===== src/rtl/fetch_unit.sv =====
// fetch_unit: instruction fetch front end. It issues one request at a time to
// instruction memory and hands each fetched word, with its address, to decode.
// Latency: request cycle with ready=1, then inst/pc/inst_valid are registered
//   on the edge that samples imem_resp_valid=1 (at least 2 cycles end to end).
// Backpressure: branch_stall/dmem_stall block new requests only, an in-flight
//   request still completes. imem_req_ready=0 holds the request and its address.
// Ports:
//   clk, rst                      clock, synchronous active-high reset
//   branch_stall, dmem_stall      decode stall sources
//   redirect_valid, redirect_pc   taken control transfer from execute
//   imem_req_valid/ready, imem_addr               request channel
//   imem_resp_valid, imem_resp_data               response channel
//   inst, pc, inst_valid          registered instruction to decode
module fetch_unit #(
  parameter logic [31:0] RESET_PC = 32'hBFC0_0000,
  parameter logic [31:0] NOP_INST = 32'h0000_0000
) (
  input  logic        clk,
  input  logic        rst,
  input  logic        branch_stall,
  input  logic        dmem_stall,
  input  logic        redirect_valid,
  input  logic [31:0] redirect_pc,
  output logic        imem_req_valid,
  input  logic        imem_req_ready,
  output logic [31:0] imem_addr,
  input  logic        imem_resp_valid,
  input  logic [31:0] imem_resp_data,
  output logic [31:0] inst,
  output logic [31:0] pc,
  output logic        inst_valid
);

  typedef enum logic [1:0] {
    ST_REQ     = 2'd0,
    ST_WAIT    = 2'd1,
    ST_DISCARD = 2'd2,
    ST_HALT    = 2'd3
  } state_t;

  state_t      state;
  logic [31:0] fetch_pc;
  // A misaligned redirect seen while a stale response is still outstanding
  // must not halt until that response is drained; otherwise the stale word
  // could be mistaken for the answer to the first request after resuming.
  logic        halt_pend;

  logic        stall;
  logic        misaligned;
  logic [31:0] redirect_aligned;
  logic        req_fire;

  assign stall            = branch_stall | dmem_stall;
  assign misaligned       = |redirect_pc[1:0];
  assign redirect_aligned = {redirect_pc[31:2], 2'b00};
  assign imem_addr        = fetch_pc;

  // A redirect in REQ retargets fetch_pc on this edge, so no request may be
  // presented with the old address in that cycle.
  assign imem_req_valid = (state == ST_REQ) & ~stall & ~redirect_valid & ~rst;
  assign req_fire       = imem_req_valid & imem_req_ready;

  always_ff @(posedge clk) begin
    if (rst) begin
      state      <= ST_REQ;
      fetch_pc   <= RESET_PC;
      halt_pend  <= 1'b0;
      inst       <= NOP_INST;
      pc         <= RESET_PC;
      inst_valid <= 1'b0;
    end else begin
      // Bubble by default; only a captured response overrides it.
      inst       <= NOP_INST;
      inst_valid <= 1'b0;

      if (redirect_valid) begin
        fetch_pc <= redirect_aligned;
        case (state)
          ST_WAIT: begin
            if (imem_resp_valid) begin
              // Response for the old path arrives with the redirect: drop it.
              state     <= misaligned ? ST_HALT : ST_REQ;
              halt_pend <= 1'b0;
            end else begin
              state     <= ST_DISCARD;
              halt_pend <= misaligned;
            end
          end
          ST_DISCARD: begin
            // Still owed one stale response; leave only once it has arrived.
            if (imem_resp_valid) begin
              state     <= misaligned ? ST_HALT : ST_REQ;
              halt_pend <= 1'b0;
            end else begin
              halt_pend <= misaligned;
            end
          end
          default: begin
            state     <= misaligned ? ST_HALT : ST_REQ;
            halt_pend <= 1'b0;
          end
        endcase
      end else begin
        case (state)
          ST_REQ: begin
            if (req_fire) state <= ST_WAIT;
          end
          ST_WAIT: begin
            if (imem_resp_valid) begin
              inst       <= imem_resp_data;
              pc         <= fetch_pc;
              inst_valid <= 1'b1;
              fetch_pc   <= fetch_pc + 32'd4;
              state      <= ST_REQ;
            end
          end
          ST_DISCARD: begin
            if (imem_resp_valid) begin
              state     <= halt_pend ? ST_HALT : ST_REQ;
              halt_pend <= 1'b0;
            end
          end
          default: begin
            state <= ST_HALT;
          end
        endcase
      end
    end
  end

endmodule

===== config.mk =====
export PLATFORM = asap7
export DESIGN_NAME = fetch_unit
export DESIGN_NICKNAME = d
export VERILOG_FILES = /design/src/rtl/fetch_unit.sv
export SDC_FILE = /design/constraint.sdc
export NUM_CORES = 1
export LEC_CHECK = 0
export BUFFER_PORTS_ARGS = -buffer_cell BUFx4_ASAP7_75t_R
export CAP_MARGIN = 15
export CORE_MARGIN = 1
export CORE_UTILIZATION = 52
export CORNER = BC
export DETAILED_ROUTE_END_ITERATION = 12
export PLACE_DENSITY = 0.82
export SYNTH_ARGS = -nofsm -noshare
export SYNTH_HDL_FRONTEND = slang
export SYNTH_SLANG_ARGS = --single-unit

===== constraint.sdc =====
# times in ps, capacitances in fF
create_clock -name clk -period 300 [get_ports clk]
set_clock_uncertainty 10 [all_clocks]
set_input_delay 60 -clock clk [delete_from_list [all_inputs] [get_ports clk]]
set_output_delay 60 -clock clk [all_outputs]
set_load 1 [all_outputs]

==> impl_metrics.yaml, run 1 <==
outcome:
  status: "completed"
clock_network:
  cts_repair_resize_count: 0
  clk_pin_slew_ps: 21
  cts_hold_buf: 0
  cts.sinks: 96
  root_buffer: "BUFx4"
  worst_skew_pair.late_latency_ps: 48
  cts_tree: "done"
  clockBufferDepth: 2
  cts_buffers: 9
  postCtsSetupBuffers: 0
  htree_levels: 3
floorplanning:
  core_area_sq_um: 120
  row_count: 40
  die_h_microns: 13.1
  num_io_pins: 169
  die-area_sq_um: 172
  die_x_microns: 13.1
  start_util_pct: 53.6
worst_setup_path:
  cp.required_ps: 230
  worst_setup_path_start_kind: "register"
  reg2reg_slack_ps: 58
  worstReg2RegEnd: "inst[18]$_SDFF_PP0_"
  timing.rr.start: "state[1]$_SDFFE_PP0P_"
  cp_max_fo: 13
  r2r_cells: 5
  path_class: "register to primary output"
  end_kind: "primary output"
  arrival_ps: 191
placed_design:
  gp_congestion: 0.539
  port_buffers: 164
  hpwlAfterDp_microns: 1110
  dp_worst_setup_slack_ps: 39.6
global_routing:
  grt_pass1_vias: 4808
  grt_overflow: 0
  globalRoutem4Util_pct: 3.70
  grt_max_degree: 42
  use_m3_pct: 20.4
  grtUsagem2_pct: 22.9
  top_usage_layer: "M2"
  grt.total_usage_pct: 10.3
  grt_first_pass_wirelength_microns: 2280
logic_synthesis:
  ys_ff_latch: 96
  ys_types: 29
  syn_inst: 523
  synth_seq_area_share_pct: 43.7
  yosys.area_share.adder_pct: 0
  synth_xor_xnor_area_share_pct: 4.41
  synth_comb_area_leader: "simple AND/OR/NAND/NOR gates"
  syn-cell-area_sq_um: 64.1
  synth-simple-area-share_pct: 24.6
  synth_compound_area_share_pct: 15.7
  avgSynthCellArea_sq_um: 0.123
  synth_warnings: 1
route:
  wl_per_cell_microns: 1.91
  remaining_drc_errors: 0
  antenna_left: 0
  vias: 5036
  first_pass_iters: 4
  dr.first_iter.drc_count: 140
  drt-total-wl_microns: 1450
  post_drt_via_cell_ratio: 6.64
finish:
  drive_gt1_share_pct: 37.9
  final_cell_mix: "BUFx4, INVx1, DFFHQNx1"
  n_fill_cell: 640
  nNetsFinal: 744
  syn_to_final_growth_pct: 30.7
  final_common_cell: "BUFx4"
  antenna_cells: 0
sta:
  timing.final.crit_share_pct: 86.9
  slew_violations: 0
  slew_headroom_pct: 75.6
  hold_viol: 0
  fin_setup_tns_ps: 0
  setup_ws_ps: 39.3
  fmax_ghz: 3.84
  period_minus_slack_ps: 261
  setup_violations: 0
  worstMarginPinSlew_ps: 78.0
  rsz0062_at_grt: "false"
power_and_ir_drop:
  ir_drop_mv: 9.10
  power.density_nw_per_um2: 12500
  p_leak_nw: 56.2
hold_path:
  min_from: "imem_resp_data[29]"
  hold_end: "inst[29]$_SDFF_PP0_"
  hold_depth: 2
  hp-class: "input pin to register"
run:
  maxCapViolations: 0
## final cells by class
| type | count | area, sq um | share of cell area (%) |
|---|---|---|---|
| multi-input combinational | 286 | 28.7 | 34.2 |
| sequential | 96 | 28.0 | 33.4 |
| timing repair buffer | 174 | 17.7 | 21.2 |
| inverter | 102 | 4.48 | 5.34 |
| tap | 80 | 2.33 | 2.78 |
| clock buffer | 15 | 2.29 | 2.73 |
| tie | 4 | 0.175 | 0.209 |
| clock inverter | 1 | 0.117 | 0.139 |
## layer usage
metal | routed length (microns) | share of wire (%) | up-vias
M1 | - | - | 1996
M2 | 521 | 36 | 2594
M3 | 674 | 46 | 368
M4 | 188 | 13 | 78
M5 | 65 | 4.5 | 0
M6 | 0 | 0 | 0
M7 | 0 | 0 | -
## metrics by stage
step | cell area, sq um | power [W] | cells | hold slack (ps) | util, %
after floorplan | 64.2 | 0.000634 | 526 | 27.3 | -
after global placement | 81.4 | 0.000700 | 742 | 33.5 | 68.1
after detailed placement | 81.4 | 0.000702 | 742 | 34.4 | 68.1
after CTS | 83.8 | 0.00105 | 758 | 13.7 | 70.1
after global routing | 83.8 | 0.00107 | 758 | 12.0 | 70.1
final | 83.8 | 0.00105 | 758 | 15.0 | 70.1
## report_power, final
group | leakage [nW] | internal (W) | total, W | switching (W)
clock | 2.10 | 0.000202 | 0.000367 | 0.000165
sequential | 15.1 | 0.000500 | 0.000518 | 0.0000175
combinational | 39.0 | 0.0000967 | 0.000165 | 0.0000684
total | 56.2 | 0.000799 | 0.00105 | 0.000251
## how the worst max path moves through the flow
stage	startpoint	end	slack, ps	depth (start not counted)
2_1_floorplan	redirect_valid	imem_req_valid	68	5
3_3_place_gp	imem_resp_valid	pc[30]$_SDFFE_PP0P_	43	6
3_5_place_dp	imem_resp_valid	pc[30]$_SDFFE_PP0P_	40	6
4_1_cts	state[0]$_SDFFE_PP0P_	imem_req_valid	40	4
5_1_grt	state[0]$_SDFFE_PP0P_	imem_req_valid	32	4
6_report	state[0]$_SDFFE_PP0P_	imem_req_valid	39	4
## cell usage after synthesis
library cell,instances,area (sq um)
INVx1,101,4.42
NOR2x1,11,0.962
AO32x1,3,0.350
BUFx3,4,0.350
AND3x1,41,3.59
AND4x1,2,0.204
BUFx6f,1,0.146
OAI21x1,6,0.700
AND5x1,2,0.233
AOI21x1,9,1.05
XNOR2x2,10,1.60
INVx2,1,0.0583
NAND2x1,38,3.32
XNOR2x1,7,1.22
OR3x1,39,3.41
OA21x2,10,1.02
OR4x2,3,0.350
DFFHQNx1,96,28.0
AO221x1,2,0.292
AND2x2,9,0.787
AO21x1,37,3.24
OR5x1,9,1.05
OR2x2,8,0.700
OA211x2,26,3.03
NOR3x1,1,0.160
AO22x1,3,0.394
BUFx2,33,2.41
OR4x1,10,1.02
TIELOx1,1,0.0437
## logic make-up (layout without fill, tap and decap cells)
family	after synthesis	count (layout)
flip-flops	96	96
XOR/XNOR	17	17
AND/OR/NAND/NOR	173	173
buffers and inverters	140	292
AO/OA/AOI/OAI	96	96
other	1	4
## worst max-delay path: stages (launching register included)
cell and delay [ps]:
DFFHQNx1 68, INVx1 21, OR4x1 28, INVx1 7, BUFx4 17
## sequential cells by signal, indices dropped and copies added, names as in the netlist
| signal | cells |
|---|---|
| halt_pend | 1 |
| imem_addr | 30 |
| inst | 32 |
| inst_valid | 1 |
| pc | 30 |
| state | 2 |
Power figures use the tool's default switching activity.
==> run 2: changes to the inputs <==
--- a/config.mk
+++ b/config.mk
@@ -11,6 +11,7 @@
 export CORE_UTILIZATION = 52
 export CORNER = BC
 export DETAILED_ROUTE_END_ITERATION = 12
+export GPL_TIMING_DRIVEN = 0
 export PLACE_DENSITY = 0.82
 export SYNTH_ARGS = -nofsm -noshare
 export SYNTH_HDL_FRONTEND = slang
==> run 2 against run 1 <==
Net effect: count of clock-buffer cells in the layout down 1; final cell count grew 3.6%; global-route usage increased by 0.74 points; via count grew 5.1%; setup slack lost 1.1 ps; total power decreased by 9.5%; largest power group unchanged.
==> impl_metrics.yaml, run 2 (synthesis gave the netlist of run 1 again) <==
sta:
  hold_viol: 0
  fmax_ghz: 3.82
  rsz0062_at_grt: "false"
  period_minus_slack_ps: 262
  setup_violations: 0
  worstMarginPinSlew_ps: 47.8
  slew_violations: 0
  timing.final.crit_share_pct: 87.3
  setup_ws_ps: 38.2
  fin_setup_tns_ps: 0
  slew_headroom_pct: 85.1
clock_network:
  cts_buffers: 9
  cts_repair_resize_count: 0
  root_buffer: "BUFx4"
  cts_tree: "done"
  cts.sinks: 96
  htree_levels: 3
  worst_skew_pair.late_latency_ps: 48
  postCtsSetupBuffers: 0
  clk_pin_slew_ps: 20
  cts_hold_buf: 0
  clockBufferDepth: 2
route:
  wl_per_cell_microns: 2.00
  drt-m2-wl_microns: 546
  post_drt_via_cell_ratio: 6.74
  drt-total-wl_microns: 1570
  dr.first_iter.drc_count: 106
  antenna_left: 0
  vias: 5292
  remaining_drc_errors: 0
  first_pass_iters: 4
  m4RoutedLength_microns: 241
  routed-wl-m3_microns: 717
placed_design:
  port_buffers: 163
  dp_worst_setup_slack_ps: 30.4
  hpwlAfterDp_microns: 1230
  gp_congestion: 0.571
run:
  maxCapViolations: 0
floorplanning:
  die_x_microns: 13.1
  core_area_sq_um: 120
  die-area_sq_um: 172
  num_io_pins: 169
  die_h_microns: 13.1
  row_count: 40
  start_util_pct: 53.6
global_routing:
  grt_first_pass_wirelength_microns: 2410
  grt_max_degree: 15
  grt_pass1_vias: 4894
  grt.total_usage_pct: 11.1
  grt_overflow: 0
worst_setup_path:
  end_kind: "primary output"
  cp.required_ps: 230
  cp_max_fo: 10
  arrival_ps: 192
  worst_setup_path_start_kind: "input pin"
  path_class: "input pin to primary output"
finish:
  drive_gt1_share_pct: 40.3
  area.sequential_sq_um: 28.0
  final_common_cell: "BUFx4"
  final_cell_mix: "BUFx4, INVx1, DFFHQNx1"
  antenna_cells: 0
  multi_input_area_sq_um: 28.7
  syn_to_final_growth_pct: 32.1
  largest_reg_flops: 32
  n_fill_cell: 623
  nNetsFinal: 771
  top_register: "inst"
hold_path:
  hp-class: "input pin to register"
outcome:
  status: "completed"
power_and_ir_drop:
  ir_drop_mv: 6.18
  power.density_nw_per_um2: 11200
  p_leak_nw: 56.6
[run 2: cell count changes in the layout (fill, tap and decap cells not counted)]
cell	delta
BUFx3	-4
INVx6	-1
BUFx24	-2
BUFx2	+35
BUFx12	-1
INVx5	+1
INVx3	+1
BUFx6f	-1
BUFx4	-1
[run 2: area by class of cell]
| class | instances | share of cell area (%) |
|---|---|---|
| Inverter | 102 | 5.28 |
| Clock inverter | 2 | 0.207 |
| Timing Repair Buffer | 163 | 19.6 |
| Tie cell | 4 | 0.207 |
| Buffer | 38 | 3.43 |
| Sequential cell | 96 | 33.0 |
| Multi-Input combinational cell | 286 | 33.9 |
| Tap cell | 80 | 2.75 |
| Clock buffer | 14 | 1.57 |
[run 2: routing by layer]
| layer | share of wire [%] | track usage [%] |
|---|---|---|
| M7 | 0 | 0 |
| M6 | 0 | 0 |
| M5 | 4.0 | 3.45 |
| M4 | 15 | 4.17 |
| M3 | 46 | 21.9 |
| M2 | 35 | 24.9 |
[run 2: stage by stage]
stage	total power (W)	utilization [%]	hold WS [ps]	instances	instance area (sq um)
floorplan	0.000634	-	27.3	526	64.2
global placement	0.000708	69.6	34.7	769	83.2
detailed placement	0.000709	69.6	34.1	769	83.2
CTS	0.000952	70.9	14.3	785	84.7
global route	0.000972	70.9	12.2	785	84.7
finish	0.000951	70.9	14.9	785	84.7
[run 2: path summary, 6_finish.rpt]
path | from | end | slack (ps) | cells past startpoint
max reg2reg | state[1]$_SDFFE_PP0P_ | imem_addr[23]$_SDFFE_PP1P_ | 50 | 6
min | imem_resp_data[0] | inst[0]$_SDFF_PP0_ | 15 | 2
min reg2reg | imem_addr[14]$_SDFFE_PP0P_ | pc[14]$_SDFFE_PP0P_ | 31 | 1
max | redirect_valid | imem_req_valid | 38 | 6
[run 2: where the power goes]
group	total (W)	internal, W	switching (W)
clock	0.000260	0.000101	0.000159
combinational	0.000175	0.000101	0.0000739
sequential	0.000516	0.000500	0.0000153
total	0.000951	0.000703	0.000248
[run 2: critical path, cell delays in order]
cell and delay, ps:
BUFx2 19, BUFx2 27, BUFx2 30, OR4x1 29, INVx1 7, BUFx4 17
==> run 3: changes to the inputs <==
--- a/config.mk
+++ b/config.mk
@@ -8,11 +8,11 @@
 export BUFFER_PORTS_ARGS = -buffer_cell BUFx4_ASAP7_75t_R
 export CAP_MARGIN = 15
 export CORE_MARGIN = 1
-export CORE_UTILIZATION = 52
+export CORE_UTILIZATION = 56
 export CORNER = BC
 export DETAILED_ROUTE_END_ITERATION = 12
 export GPL_TIMING_DRIVEN = 0
-export PLACE_DENSITY = 0.82
+export PLACE_DENSITY = 0.87
 export SYNTH_ARGS = -nofsm -noshare
 export SYNTH_HDL_FRONTEND = slang
 export SYNTH_SLANG_ARGS = --single-unit
==> constraint.sdc (replaced) <==
# times in ps, capacitances in fF
create_clock -name clk -period 320 [get_ports clk]
set_clock_uncertainty 10 [all_clocks]
set_input_delay 64 -clock clk [delete_from_list [all_inputs] [get_ports clk]]
set_output_delay 64 -clock clk [all_outputs]
set_load 1 [all_outputs]
==> run 3 against run 2 <==
Net effect: final cell count shrank 0.25%; sequential power decreased by 6.4%; sequential cell count did not move; setup slack better by 12 ps; total power increased by 3.2%; final area rose by 1.1%; largest cell class unchanged; hold slack gained 2.6 ps; via count decreased by 1.4%; routed wire length fell by 2.7%; die area is 6.1% lower.
==> impl_metrics.yaml, run 3 (synthesis gave the netlist of run 1 again) <==
worst_setup_path:
  worst_setup_path_start_kind: "input pin"
  reg2reg_slack_ps: 74
  path_class: "input pin to primary output"
  cp.required_ps: 246
  slowest_stage: "BUFx2"
  cp-startpoint: "redirect_valid"
  end_kind: "primary output"
  r2r_cells: 6
  worstPathCellList: "BUFx2 > BUFx2 > BUFx2 > OR4x1 > INVx1 > BUFx4"
  arrival_ps: 196
  max_stage_delay_ps: 30
  timing.critical_path.mode_cell: "BUFx2"
  worstReg2RegEnd: "imem_addr[23]$_SDFFE_PP1P_"
  cp_max_fo: 10
  timing.rr.start: "state[1]$_SDFFE_PP0P_"
route:
  vias: 5220
  first_pass_iters: 4
  dr.first_iter.drc_count: 133
  drt-total-wl_microns: 1530
  remaining_drc_errors: 0
  wl_per_cell_microns: 1.95
  antenna_left: 0
  post_drt_via_cell_ratio: 6.67
clock_network:
  cts_buffers: 9
  worst_skew_pair.late_latency_ps: 49
  htree_levels: 3
  clk_pin_slew_ps: 22
  cts_hold_buf: 0
  cts_tree: "done"
  cts_repair_resize_count: 0
  clockBufferDepth: 2
  cts.sinks: 96
  root_buffer: "BUFx4"
  postCtsSetupBuffers: 0
hold_path:
  min_from: "imem_resp_data[5]"
  hold_depth: 2
  hp-class: "input pin to register"
  hold_end: "inst[5]$_SDFF_PP0_"
floorplanning:
  core_area_sq_um: 112
  row_count: 39
  die_h_microns: 12.7
  start_util_pct: 57.2
  die-area_sq_um: 161
  num_io_pins: 169
  die_x_microns: 12.7
sta:
  period_minus_slack_ps: 270
  slew_violations: 0
  rsz0062_at_grt: "false"
  timing.final.crit_share_pct: 84.5
  slew_headroom_pct: 84.6
  fin_hold_ws_ps: 17.6
  worstMarginPinSlew_ps: 49.3
  hold_viol: 0
  fmax_ghz: 3.70
  fin_setup_tns_ps: 0
  setup_violations: 0
power_and_ir_drop:
  p_leak_nw: 57.5
  power.density_nw_per_um2: 11500
  ir_drop_mv: 8.63
  intPower_w: 0.000733
  comb_power_share_pct: 16.7
  clockPowerShare_pct: 34.1
  seqPwrFrac_pct: 49.2
  power_switching_w: 0.000249
  switching_share_pct: 25.3
global_routing:
  grt_pass1_vias: 4895
  grt_first_pass_wirelength_microns: 2390
  grt_max_degree: 17
  grt.total_usage_pct: 11.4
  grt_overflow: 0
finish:
  final_common_cell: "BUFx4"
  stdcell_count: 783
  largest_reg_flops: 32
  antenna_cells: 0
  final_cell_mix: "BUFx4, INVx1, DFFHQNx1"
  syn_to_final_growth_pct: 33.6
  nNetsFinal: 771
  drive_gt1_share_pct: 40.3
  top_register: "inst"
run:
  maxCapViolations: 0
placed_design:
  port_buffers: 163
  dp_cells: 767
  gp_congestion: 0.567
  hpwlAfterDp_microns: 1200
outcome:
  status: "completed"
run 3: worst max-delay path by stage:
stage                                       to  slack [ps]
floorplan                       imem_req_valid          80
finish                          imem_req_valid          50
detailed placement  imem_addr[23]$_SDFFE_PP1P_          51
CTS                             imem_req_valid          53
global route                    imem_req_valid          48
global placement                imem_req_valid          53
run 3: stage by stage:
step                      power [W]  cell area (sq um)  util (%)  setup slack [ps]
after floorplan            0.000594               64.2         -              80.1
after CTS                  0.000982               85.6      76.5              52.8
after detailed placement   0.000665               83.1      74.2              50.6
after global placement     0.000663               83.1      74.2              52.5
final                      0.000982               85.6      76.5              49.7
after global routing        0.00100               85.6      76.5              48.2
run 3: power groups by stage:
| stage | logic (W) | registers (W) | clock network, W |
|---|---|---|---|
| after floorplan | 0.0000949 | 0.000499 | 0 |
| after global placement | 0.000162 | 0.000501 | 0 |
| after detailed placement | 0.000163 | 0.000501 | 0 |
| after CTS | 0.000164 | 0.000483 | 0.000336 |
| after global routing | 0.000170 | 0.000484 | 0.000349 |
| final | 0.000164 | 0.000483 | 0.000335 |
run 3: cell type report:
type | count | area [sq um]
multi-input combinational | 286 | 28.7
buffer | 38 | 2.90
timing repair buffer | 163 | 16.6
inverter | 102 | 4.48
clock buffer | 13 | 1.98
sequential | 96 | 28.0
fill | 606 | 26.4
tie | 4 | 0.175
clock inverter | 3 | 0.510
tap | 78 | 2.27
run 3: per-layer routing:
metal | track usage [%] | wire, microns
M6 | 0 | 0
M3 | 22.9 | 736
M2 | 25.0 | 548
M5 | 3.38 | 56
M7 | 0 | 0
M4 | 4.25 | 183
run 3: worst max-delay path, delay by kind of cell:
family                 cells  cell delay, ps
buffers and inverters      5              99
and+or+nand+nor            1              30
